## src/rtl/pc_source_unit.sv

```systemverilog
// Next-PC source mux with a registered PC, an exception PC and a two-state RUN/EXC controller.
// The mux is combinational; the PC, EPC, cause and nested flag update one cycle after a write or exception.
module pc_source_unit #(
   parameter int               WIDTH    = 32,
   parameter int               NUM_SRC  = 5,
   parameter int               SEL_W    = 3,
   parameter logic [WIDTH-1:0] RESET_PC = '0,
   parameter int               EXC_SEL  = 3
) (
   input  logic                     clk,
   input  logic                     reset,
   input  logic [NUM_SRC*WIDTH-1:0] src_data,
   input  logic [SEL_W-1:0]         pc_source_control,
   input  logic                     pc_write,
   input  logic                     pc_write_cond,
   input  logic [1:0]               branch_mode,
   input  logic                     alu_zero,
   input  logic                     alu_gt,
   input  logic                     exc_req,
   output logic [WIDTH-1:0]         pc_next,
   output logic [WIDTH-1:0]         pc_out,
   output logic [WIDTH-1:0]         epc_out,
   output logic [1:0]               exc_cause,
   output logic                     in_exc,
   output logic                     nested_exc
);

   typedef enum logic {ST_RUN = 1'b0, ST_EXC = 1'b1} state_t;

   state_t           state_q, state_d;
   logic [WIDTH-1:0] pc_q, pc_d;
   logic [WIDTH-1:0] epc_q, epc_d;
   logic [1:0]       cause_q, cause_d;
   logic             nested_q, nested_d;
   logic             taken, wr_req, misaligned, exc_sel_hit;

   // Out-of-range selects fall through to the last channel.
   always_comb begin
      pc_next = src_data[(NUM_SRC-1)*WIDTH +: WIDTH];
      for (int k = 0; k < NUM_SRC-1; k++) begin
         if (pc_source_control == SEL_W'(k)) pc_next = src_data[k*WIDTH +: WIDTH];
      end
   end

   always_comb begin
      case (branch_mode)
         2'b00:   taken = alu_zero;
         2'b01:   taken = !alu_zero;
         2'b10:   taken = alu_gt;
         default: taken = !alu_gt;
      endcase
   end

   assign wr_req      = pc_write || (pc_write_cond && taken);
   assign misaligned  = wr_req && (pc_next[1:0] != 2'b00);
   assign exc_sel_hit = (pc_source_control == SEL_W'(EXC_SEL));

   always_ff @(posedge clk or negedge reset) begin
      if (!reset) begin
         state_q  <= ST_RUN;
         pc_q     <= RESET_PC;
         epc_q    <= '0;
         cause_q  <= 2'b00;
         nested_q <= 1'b0;
      end else begin
         state_q  <= state_d;
         pc_q     <= pc_d;
         epc_q    <= epc_d;
         cause_q  <= cause_d;
         nested_q <= nested_d;
      end
   end

   always_comb begin
      state_d = state_q;
      case (state_q)
         ST_RUN:  if (exc_req || misaligned) state_d = ST_EXC;
         default: if (wr_req && exc_sel_hit) state_d = ST_RUN;
      endcase
   end

   // Only the handler-select write leaves EXC; its target is trusted, so alignment is not checked.
   always_comb begin
      pc_d     = pc_q;
      epc_d    = epc_q;
      cause_d  = cause_q;
      nested_d = nested_q;
      if (state_q == ST_RUN) begin
         if (exc_req) begin
            epc_d   = pc_q;
            cause_d = 2'b01;
         end else if (misaligned) begin
            epc_d   = pc_q;
            cause_d = 2'b10;
         end else if (wr_req) begin
            pc_d = pc_next;
         end
      end else begin
         if (exc_req || (misaligned && !exc_sel_hit)) nested_d = 1'b1;
         if (wr_req && exc_sel_hit) begin
            pc_d    = pc_next;
            cause_d = 2'b00;
         end
      end
   end

   always_comb begin
      pc_out     = pc_q;
      epc_out    = epc_q;
      exc_cause  = cause_q;
      in_exc     = (state_q == ST_EXC);
      nested_exc = nested_q;
   end

endmodule

```

## config.mk

```make
export PLATFORM = ihp-sg13g2
export DESIGN_NAME = pc_source_unit
export DESIGN_NICKNAME = d
export VERILOG_FILES = /design/src/rtl/pc_source_unit.sv
export SDC_FILE = /design/constraint.sdc
export NUM_CORES = 1
export LEC_CHECK = 0
export BUFFER_PORTS_ARGS = -buffer_cell sg13g2_buf_2
export CAP_MARGIN = 20
export CELL_PAD_IN_SITES_DETAIL_PLACEMENT = 0
export CELL_PAD_IN_SITES_GLOBAL_PLACEMENT = 1
export CORE_UTILIZATION = 32
export DETAILED_ROUTE_END_ITERATION = 10
export GPL_TIMING_DRIVEN = 0
export PLACE_DENSITY = 0.89
export SLEW_MARGIN = 10
export SYNTH_ARGS = -nofsm -noshare
export SYNTH_HDL_FRONTEND = slang
export SYNTH_SLANG_ARGS = --single-unit
```

## constraint.sdc

```tcl
create_clock -name clk -period 1.1 [get_ports clk]
set_input_delay 0.165 -clock clk [delete_from_list [all_inputs] [get_ports clk]]
set_output_delay 0.165 -clock clk [all_outputs]
set_load 0.02 [all_outputs]
```

==> key figures, run 1 <==
Synth
  – Ys Warns: 1
  – Post-Syn Area: 8432 um2
  – Ys flop type: dfrbpq_1
  – Synth area leaders: dfrbpq_1, mux2_1, a22oi_1
  – Flops & latches, synth: 68
  – Register area share after synthesis: 39.53%
  – Largest area contributor in the netlist: dfrbpq_1
  – Cells after Synth: 512
  – Synth top area share: 39.53%
  – Commonest cells in the netlist: a22oi_1, mux2_1, dfrbpq_1
  – Most common cell in the synthesized netlist: a22oi_1
  – Syn Area/Cell: 16.47 um2
  – Mapped Nets: 684
  – Synth unique cells: 23

Clocking
  – Hold Buf Count CTS: 0
  – CTS sink cnt: 68
  – Worst-skew pair later-pin latency: 0.29 ns
  – Num CTS Buffers: 17
  – CTS Buffer Depth: 2
  – CTS tree: done
  – H-tree levels: 4
  – Clock-pin slew on the worst setup and hold paths: 0.03 ns
  – Root buf cell: buf_8

STA
  – Period utilization: 112.4%
  – Max-slew violation count: 0
  – Final min period: 1.237 ns
  – Endpoints failing setup: 99
  – RSZ-0062 raised after global routing: yes
  – Worst-Margin Slew: 0.2481 ns
  – FMAX: 808.6 MHz
  – Total negative setup slack: -7.361 ns
  – Fin. Hold Viols: 0
  – Worst clock skew: 0.001268 ns
  – Pins over their fanout limit: 1
  – Post-route setup slack: -0.1367 ns
  – Max transition margin: 90.10%

Critical path
  – Slowest stage delay, CP: 0.20 ns
  – Crit-path max FO: 7
  – Cell breakdown of the critical path: buf_16, buf_16, buf_1, mux2_2, buf_2, mux2_1, mux2_1, buf_8
  – Worst EP arrival: 1.07 ns
  – Buf/Inv on CP: 5
  – CP Capture Type: output pin
  – Crit-path leading delay family: multiplexers
  – Critical path's slowest cell: mux2_2
  – Worst path required time: 0.94 ns
  – Crit Path Class: in2out
  – CP Launch Type: primary input

Floorplan
  – Full die area: 38,940 um2
  – Num ports: 272
  – Die Height: 197.3 um
  – Tapcell Cnt: 0
  – Starting Density: 32.83%
  – Core Footprint: 25,680 um2
  – Row count: 42
  – Die W: 197.3 um

Detailed routing
  – 1st-pass router iterations: 6
  – DRT Wirelength: 33,170 um
  – Vias: 5,927
  – Iter 0 DRT Violations: 319
  – Vias/cell: 6.036
  – Routed Antenna Nets: 0
  – DRC errors left: 0
  – Avg WL per Cell: 33.77 um

Cells and area
  – # diodes: 0
  – Share of layout cells above drive strength 1: 42.57%
  – Syn-to-layout area delta: 74.78%
  – Non-Filler Instances: 982
  – Final layout net count: 1,144

Placement
  – Placed Cells: 842
  – GP Congestion: 0.6079
  – Pre-CTS setup slack: -0.8421 ns
  – Post-DP HPWL: 25,770 um
  – Port Buf Inserts: 269

GRT
  – All-Layer GR Usage: 10.87%
  – Largest net degree at the start of global routing: 17
  – Congestion Overflow GR: 0
  – First-pass GRT wire length: 46,990 um
  – Vias in the first global route: 5,975
  – Initial antenna violation count: 0

Flow run
  – MaxCap Viol Count: 0

Pwr
  – P_leak: 838.3 nW
  – Total power: 11.58 mW
  – Peak VDD IR: 5.713 mV
  – Power Density: 785.9 nW/um2

Min path
  – HP Class: in2reg

Run status
  – Status: complete, but fails checks
  – Failing checks: fanout limit, setup timing
[where the power goes]
part           switching [mW]  internal (mW)
Clock                   0.966           2.20
Combinational            1.72           1.81
Sequential              0.493           4.38
Total                    3.18           8.40
[repair_timing]
| action | CTS | global route |
|---|---|---|
| pin swaps | 77 | 55 |
| gates resized for setup | 219 | 31 |
| setup buffers | 113 | 14 |
| endpoints found under the setup margin | 100 | 100 |
[logic make-up (layout without fill, tap and decap cells)]
| logic type | count (synthesis) | count (layout) | share of synthesized area (%) |
|---|---|---|---|
| and+or+nand+nor | 151 | 151 | 19.05 |
| buffers and inverters | 57 | 527 | 6.200 |
| AOI/OAI and AO/OA | 164 | 164 | 19.72 |
| muxes | 72 | 72 | 15.50 |
| DFF | 68 | 68 | 39.53 |
[per-stage QoR]
step	util, %	area [um2]	hold slack [ns]
3_3_place_gp	42.74	10980	0.2913
3_5_place_dp	44.47	11420	0.2948
2_1_floorplan	-	8537	0.2620
5_1_grt	57.38	14740	0.1638
6_report	57.38	14740	0.1632
4_1_cts	57.15	14680	0.1318
[routing by layer]
layer / routed length [um] / vias up / global-route usage (%)
Metal5: 24 / - / 0
Metal1: - / 2936 / -
Metal2: 17430 / 2798 / 27.24
Metal3: 14270 / 191 / 17.16
Metal4: 1439 / 2 / 0.1824
[cell type report]
type                       instances  area (um2)
clock inverter                    12       65.32
sequential                        68        3333
inverter                           2       18.14
buffer                            47       803.8
clock buffer                      17       749.3
fill                            1364       10940
timing repair buffer             449        5095
multi-input combinational        387        4672
[worst min-delay path, cell delays in order]
cell	delay (ns)
buf_2	0.08
o21ai_1	0.08
nand3_1	0.05
o21ai_1	0.04
[state kept, by name (all words and copies together), names as in the netlist]
signal      flops
exc_cause       2
pc_out         32
nested_exc      1
in_exc          1
epc_out        32
[layout by cell type, fill, tap and decap left out, types with 2 or more instances in the layout]
| cell type | n |
|---|---|
| a22oi_1 | 92 |
| nor2_2 | 18 |
| or2_1 | 2 |
| buf_4 | 14 |
| nor2b_1 | 2 |
| buf_16 | 44 |
| or3_1 | 32 |
| dfrbpq_1 | 67 |
| inv_1 | 12 |
| a21oi_2 | 3 |
| nand3_1 | 2 |
| buf_2 | 290 |
| nand3b_1 | 2 |
| buf_1 | 127 |
| and4_1 | 32 |
| buf_8 | 38 |
| mux2_1 | 69 |
| nand2b_1 | 33 |
| nor2_1 | 21 |
| nor2b_2 | 2 |
| mux2_2 | 3 |
| o21ai_1 | 67 |
[final timing paths]
path / start / to / slack [ns] / cells after the start
max: pc_source_control[0] / pc_next[0] / -0.14 / 8
min: pc_write / exc_cause[1] / 0.16 / 4
max reg2reg: in_exc / pc_out[17] / -0.03 / 7
min reg2reg: nested_exc / nested_exc / 0.31 / 2
max in group asynchronous: reset / epc_out[8] / 0.26 / 4
min in group asynchronous: reset / pc_out[23] / 0.25 / 2
No activity file was read; power rests on OpenSTA's default activity.
==> run 2: changes to the inputs <==
--- a/config.mk
+++ b/config.mk
@@ -12,7 +12,7 @@
 export CORE_UTILIZATION = 32
 export DETAILED_ROUTE_END_ITERATION = 10
 export GPL_TIMING_DRIVEN = 0
-export PLACE_DENSITY = 0.89
+export PLACE_DENSITY = 0.81
 export SLEW_MARGIN = 10
 export SYNTH_ARGS = -nofsm -noshare
 export SYNTH_HDL_FRONTEND = slang
==> run 2 against run 1 <==
Effect of this change:
- the run still ends with fanout limit, setup timing unresolved
- non-clock buffer count rose by 30
- final area rose by 2.9%
- clock power barely moved
- clock skew rose by 0.0010 ns
- first-iteration DRC count rose by 29%
- via count rose by 1.2%
- largest cell class unchanged
- largest power group unchanged
==> key figures, run 2 (synthesis gave the netlist of run 1 again) <==
Run status
  – Status: complete, but fails checks
  – Failing checks: fanout limit, setup timing

Critical path
  – CP Launch Type: primary input
  – Most common cell on crit path: buf_1
  – Cell breakdown of the critical path: buf_16, buf_16, nor2_2, buf_8, buf_16, buf_2, a22oi_1, o21ai_1, buf_1, buf_1, buf_1, buf_1, buf_1, buf_1, mux2_1
  – Critical path's slowest cell: o21ai_1
  – Worst path required time: 1.28 ns (+0.34 ns)
  – Worst EP arrival: 1.37 ns (+0.30 ns)
  – CP Capture Type: flop
  – Worst setup path startpoint: pc_source_control[0]
  – Crit-path leading delay family: buffers and inverters
  – Worst r2r src: in_exc
  – Buf/Inv on CP: 11 (+6)
  – Slowest stage delay, CP: 0.15 ns (-0.05 ns)
  – Crit-path max FO: 8 (+1)
  – Crit Path Class: in2reg

GRT
  – Initial antenna violation count: 0 (unchanged)
  – First-pass GRT wire length: 48,520 um (+3.3%)
  – Congestion Overflow GR: 0 (unchanged)
  – All-Layer GR Usage: 11.37% (+0.50 points)
  – Largest net degree at the start of global routing: 17 (unchanged)
  – Vias in the first global route: 6,306 (+5.5%)

Cells and area
  – Final layout net count: 1,174 (+2.6%)
  – Share of layout cells above drive strength 1: 41.30% (-1.3 points)
  – # diodes: 0 (unchanged)
  – Final Util: 59.04% (+1.7 points)
  – Non-Filler Instances: 1,012 (+3.1%)
  – Syn-to-layout area delta: 79.84%
  – Commonest non-fill, non-tap cell in the layout: buf_2
  – Most frequent cells in the layout: buf_2, buf_1, a22oi_1, mux2_1

Detailed routing
  – Metal3 routed WL: 15,050 um (+5.4%)
  – Metal4 WL post-DR: 1523 um (+5.8%)
  – Iter 0 DRT Violations: 411 (+29%)
  – Vias: 5,999 (+1.2%)
  – Routed Antenna Nets: 0 (unchanged)
  – Avg WL per Cell: 33.17 um (-1.8%)
  – Vias/cell: 5.928 (-1.8%)
  – DRC errors left: 0 (unchanged)
  – WL Metal2: 17,000 um (-2.5%)
  – DRT Wirelength: 33,570 um (+1.2%)
  – 1st-pass router iterations: 5 (-1)

Clocking
  – Hold Buf Count CTS: 0 (unchanged)
  – Clock-pin slew on the worst setup and hold paths: 0.03 ns (about the same)
  – CTS tree: done
  – Num CTS Buffers: 17 (unchanged)
  – Root buf cell: buf_8
  – Worst-skew pair later-pin latency: 0.30 ns (about the same)
  – CTS Buffer Depth: 2 (unchanged)
  – H-tree levels: 4 (unchanged)
  – CTS sink cnt: 68 (unchanged)

Pwr
  – Power Density: 767.6 nW/um2 (-2.3%)
  – Total power: 11.64 mW (+0.50%)
  – P_leak: 813.9 nW (-2.9%)
  – Peak VDD IR: 21.58 mV (+280%)

Floorplan
  – Num ports: 272 (unchanged)
  – Die W: 197.3 um (unchanged)
  – Row count: 42 (unchanged)
  – Full die area: 38,940 um2 (unchanged)
  – Starting Density: 32.83% (unchanged)
  – Die Height: 197.3 um (unchanged)
  – Core Footprint: 25,680 um2 (unchanged)
  – Tapcell Cnt: 0 (unchanged)

STA
  – Final min period: 1.187 ns (-0.04957 ns)
  – Worst-Margin Slew: 0.2739 ns (+0.02582 ns)
  – Worst clock skew: 0.002295 ns (+0.001027 ns)
  – RSZ-0062 raised after global routing: yes
  – Period utilization: 107.9% (-4.5 points)
  – Max transition margin: 89.07% (-1.0 points)
  – FMAX: 842.4 MHz (+4.2%)
  – Hold WS: 0.1484 ns (-0.01483 ns)
  – Max-slew violation count: 0 (unchanged)
  – Post-route setup slack: -0.08709 ns (+0.04957 ns)
  – Fin. Hold Viols: 0 (unchanged)
  – Total negative setup slack: -1.181 ns (+6.180 ns)
  – Endpoints failing setup: 50 (-49%)
  – Pins over their fanout limit: 1 (unchanged)

Placement
  – Port Buf Inserts: 269 (unchanged)
  – GP Congestion: 0.6136 (+0.94%)
  – Post-DP HPWL: 26,240 um (+1.8%)
  – Placed Cells: 842 (unchanged)

Min path
  – HP Class: in2reg
  – Hold path start: pc_write

Flow run
  – MaxCap Viol Count: 0 (unchanged)
==> run 2: cell types whose count changed in the layout (fill, tap and decap cells not counted) <==
| cell | before | now |
|---|---|---|
| nor2_2 | 18 | 13 |
| nor2_1 | 21 | 26 |
| buf_4 | 14 | 12 |
| a21oi_1 | 1 | 2 |
| a21oi_2 | 3 | 2 |
| buf_8 | 38 | 39 |
| buf_1 | 127 | 149 |
| mux2_2 | 3 | 1 |
| mux2_1 | 69 | 71 |
| buf_16 | 44 | 50 |
| buf_2 | 290 | 293 |
==> run 2: timing repair <==
item / in CTS / in global routing
endpoints found under the setup margin: 100 / 90
pin swaps: 54 / 80
resized for setup: 177 / 65
hold endpoints to repair: 0 / 0
setup buffers: 142 / 30
==> run 2: report_power, final <==
group	internal [mW]	switching, mW	total (mW)
Clock	2.21	0.956	3.16
Sequential	4.38	0.494	4.88
Combinational	1.87	1.73	3.60
Total	8.46	3.18	11.6
==> run 2: area by class of cell <==
class                           count  area [um2]
Fill cell                        1375       10520
Clock inverter                     12       65.32
Sequential cell                    68        3333
Inverter                            2       18.14
Timing Repair Buffer              475        5327
Multi-Input combinational cell    387        4645
Buffer                             51        1025
Clock buffer                       17       749.3
==> run 2: layer usage <==
metal / up-vias / global-route usage (%) / share of wire [%]
Metal3: 177 / 18.42 / 45
Metal4: 4 / 0.3762 / 4.5
Metal1: 3003 / - / -
Metal5: - / 0 / 0.018
Metal2: 2815 / 27.68 / 51
==> run 2: tightest hold or removal path: stages <==
cell and delay, ns:
buf_2 0.08, nor2_1 0.06, nor2_1 0.07, nor2_1 0.04
==> run 2: metrics by stage <==
| stage | worst slack, ns | area (um2) |
|---|---|---|
| global placement | -0.4776 | 10980 |
| finish | -0.08709 | 15160 |
| floorplan | -0.1271 | 8537 |
| detailed placement | -0.8919 | 11420 |
| CTS | -0.06684 | 14380 |
| global route | -0.1361 | 15160 |
==> run 2: path summary, 6_finish.rpt <==
kind,to,slack (ns),cells after the start
worst max-delay path,pc_out[30],-0.09,15
worst min-delay path,in_exc,0.15,4
worst max register to register,pc_out[27],0,8
worst min register to register,nested_exc,0.32,2
max in group asynchronous,epc_out[19],0.19,4
min in group asynchronous,exc_cause[1],0.29,2
==> run 3: changes to the inputs <==
--- a/config.mk
+++ b/config.mk
@@ -5,12 +5,12 @@
 export SDC_FILE = /design/constraint.sdc
 export NUM_CORES = 1
 export LEC_CHECK = 0
-export BUFFER_PORTS_ARGS = -buffer_cell sg13g2_buf_2
 export CAP_MARGIN = 20
 export CELL_PAD_IN_SITES_DETAIL_PLACEMENT = 0
 export CELL_PAD_IN_SITES_GLOBAL_PLACEMENT = 1
-export CORE_UTILIZATION = 32
+export CORE_UTILIZATION = 43
 export DETAILED_ROUTE_END_ITERATION = 10
+export DONT_BUFFER_PORTS = 1
 export GPL_TIMING_DRIVEN = 0
 export PLACE_DENSITY = 0.81
 export SLEW_MARGIN = 10
==> run 3 against run 2 <==
Effect of this change:
- the run ends with hold timing, fanout limit, setup timing unresolved
- routed wire length shrank 16%
- clock skew grew 0.0049 ns
- largest cell class is now multi-input gates
- sequential power grew 13%
- worst setup slack lost 0.030 ns
- combinational power shrank 48%
- largest power group unchanged
- critical endpoint is now epc_out[10]
==> key figures, run 3 (synthesis gave the netlist of run 1 again) <==
STA
  – RSZ-0062 raised after global routing: yes
  – Total negative setup slack: -7.173 ns (-5.992 ns)
  – Max transition margin: 85.50% (-3.6 points)
  – Post-route setup slack: -0.1175 ns (-0.03041 ns)
  – Period utilization: 110.7% (+2.8 points)
  – Pins over their fanout limit: 1 (unchanged)
  – Worst clock skew: 0.007193 ns (+0.004898 ns)
  – Endpoints failing setup: 99 (+98%)
  – Worst-Margin Slew: 0.3635 ns (+0.08955 ns)
  – Final min period: 1.217 ns (+0.03041 ns)
  – FMAX: 821.4 MHz (-2.5%)
  – Max-slew violation count: 0 (unchanged)
  – Hold WS: -0.01786 ns (-0.1663 ns)
  – Fin. Hold Viols: 49 (+49)

Detailed routing
  – DRC errors left: 0 (unchanged)
  – DRT Wirelength: 28,110 um (-16%)
  – Vias: 4,760 (-21%)
  – Avg WL per Cell: 45.41 um (+37%)
  – Routed Antenna Nets: 0 (unchanged)
  – 1st-pass router iterations: 5 (unchanged)
  – Iter 0 DRT Violations: 328 (-20%)
  – Vias/cell: 7.690 (+30%)

Cells and area
  – Commonest non-fill, non-tap cell in the layout: a22oi_1
  – Final layout net count: 781 (-33%)
  – Final Util: 59.37% (+0.33 points)
  – Share of layout cells above drive strength 1: 21.81% (-19 points)
  – # diodes: 0 (unchanged)
  – Most frequent cells in the layout: a22oi_1, o21ai_1, dfrbpq_1, mux2_1, buf_1
  – Syn-to-layout area delta: 33.85%

Critical path
  – Crit Path Class: in2reg
  – FF-to-FF setup slack: -0.08 ns (-0.08 ns)
  – Crit-path max FO: 8 (unchanged)
  – CP Capture Type: flop
  – CP Launch Type: primary input
  – Worst EP arrival: 1.39 ns (+0.02 ns)
  – Worst path required time: 1.27 ns (about the same)

Pwr
  – Total power: 10.55 mW (-9.3%)
  – Peak VDD IR: 10.36 mV (-52%)
  – Logic pwr share: 17.8% (-13 points)
  – Clock power share: 30.0% (+2.8 points)
  – Switching portion of total power: 27.48% (+0.16 points)
  – Flop pwr share: 52.2% (+10 points)
  – Internal: 7.653 mW (-9.5%)
  – Power Density: 935.2 nW/um2 (+22%)
  – P_leak: 594.3 nW (-27%)
  – Switching pwr: 2.900 mW (-8.8%)

Floorplan
  – Starting Density: 44.36% (+12 points)
  – Full die area: 30,640 um2 (-21%)
  – Num ports: 272 (unchanged)
  – Die W: 175.0 um (-11%)
  – Die Height: 175.0 um (-11%)
  – Tapcell Cnt: 0 (unchanged)
  – Core Footprint: 19,010 um2 (-26%)
  – Row count: 36 (-14%)

GRT
  – All-Layer GR Usage: 11.90% (+0.53 points)
  – Vias in the first global route: 4,642 (-26%)
  – First-pass GRT wire length: 40,020 um (-18%)
  – Congestion Overflow GR: 0 (unchanged)
  – Largest net degree at the start of global routing: 61 (+44)
  – Initial antenna violation count: 0 (unchanged)

Clocking
  – Worst-skew pair later-pin latency: 0.29 ns (about the same)
  – Clock-pin slew on the worst setup and hold paths: 0.03 ns (about the same)
  – H-tree levels: 4 (unchanged)
  – Num CTS Buffers: 17 (unchanged)
  – CTS sink cnt: 68 (unchanged)
  – CTS tree: done
  – CTS Buffer Depth: 2 (unchanged)
  – Root buf cell: buf_8

Placement
  – Post-DP HPWL: 22,460 um (-14%)
  – GP Congestion: 0.6570 (+7.1%)
  – Port Buf Inserts: 0 (-100%)
  – Pre-CTS setup slack: -0.8586 ns (+0.03339 ns)

Run status
  – Failing checks: hold timing, fanout limit, setup timing
  – Status: complete, but fails checks

Min path
  – HP Class: in2async

Flow run
  – MaxCap Viol Count: 0 (unchanged)
[run 3: cell type report]
class	count	area, um2
timing repair buffer	80	1586
buffer	53	872.7
multi-input combinational	387	4663
sequential	68	3333
clock inverter	12	65.32
clock buffer	17	749.3
inverter	2	16.33
fill	966	7722
[run 3: metrics by stage]
| step | hold slack, ns | std cells | area (um2) |
|---|---|---|---|
| after global routing | 0.001357 | 619 | 11290 |
| after CTS | 0.009403 | 612 | 11010 |
| final | -0.01786 | 619 | 11290 |
| after floorplan | 0.2620 | 512 | 8537 |
| after global placement | 0.2971 | 512 | 8537 |
| after detailed placement | 0.2992 | 560 | 8885 |
[run 3: path summary, 6_finish.rpt]
path | end | depth (start not counted) | start
worst max-delay path | epc_out[10] | 13 | pc_source_control[0]
worst min-delay path | epc_out[31] | 0 | reset
worst max register to register | pc_out[15] | 7 | in_exc
worst min register to register | nested_exc | 2 | nested_exc
max in group asynchronous | epc_out[4] | 1 | reset
min in group clk | in_exc | 3 | pc_write
[run 3: worst max-delay path: stages]
cell      delay (ns)
buf_16          0.06
buf_16          0.07
buf_1           0.07
mux2_1          0.17
nor2_2          0.05
a221oi_1        0.16
buf_4           0.17
buf_8           0.09
buf_16          0.07
buf_16          0.07
buf_16          0.07
nor2_2          0.03
or3_1           0.15
[run 3: power by group through the flow]
stage	registers (mW)	clock network [mW]	logic, mW
after floorplan	5.23	0	1.18
after global placement	5.52	0	1.36
after detailed placement	5.55	0	1.48
after CTS	5.53	3.22	1.78
after global routing	5.61	3.32	2.01
final	5.51	3.17	1.87
[run 3: timing repair]
action,CTS,global route
endpoints found under the hold margin,8,2
gates cloned,0,0
hold buffers,2,1
setup buffers,23,5
setup endpoints to repair,100,100
pin swaps,48,56
resized for setup,162,33
[run 3: per-layer routing]
layer,global-route usage [%],routed length (um),up-vias
Metal3,18.61,12690,207
Metal1,-,-,2206
Metal5,0,0,-
Metal4,0.2359,1162,0
Metal2,30.06,14260,2347
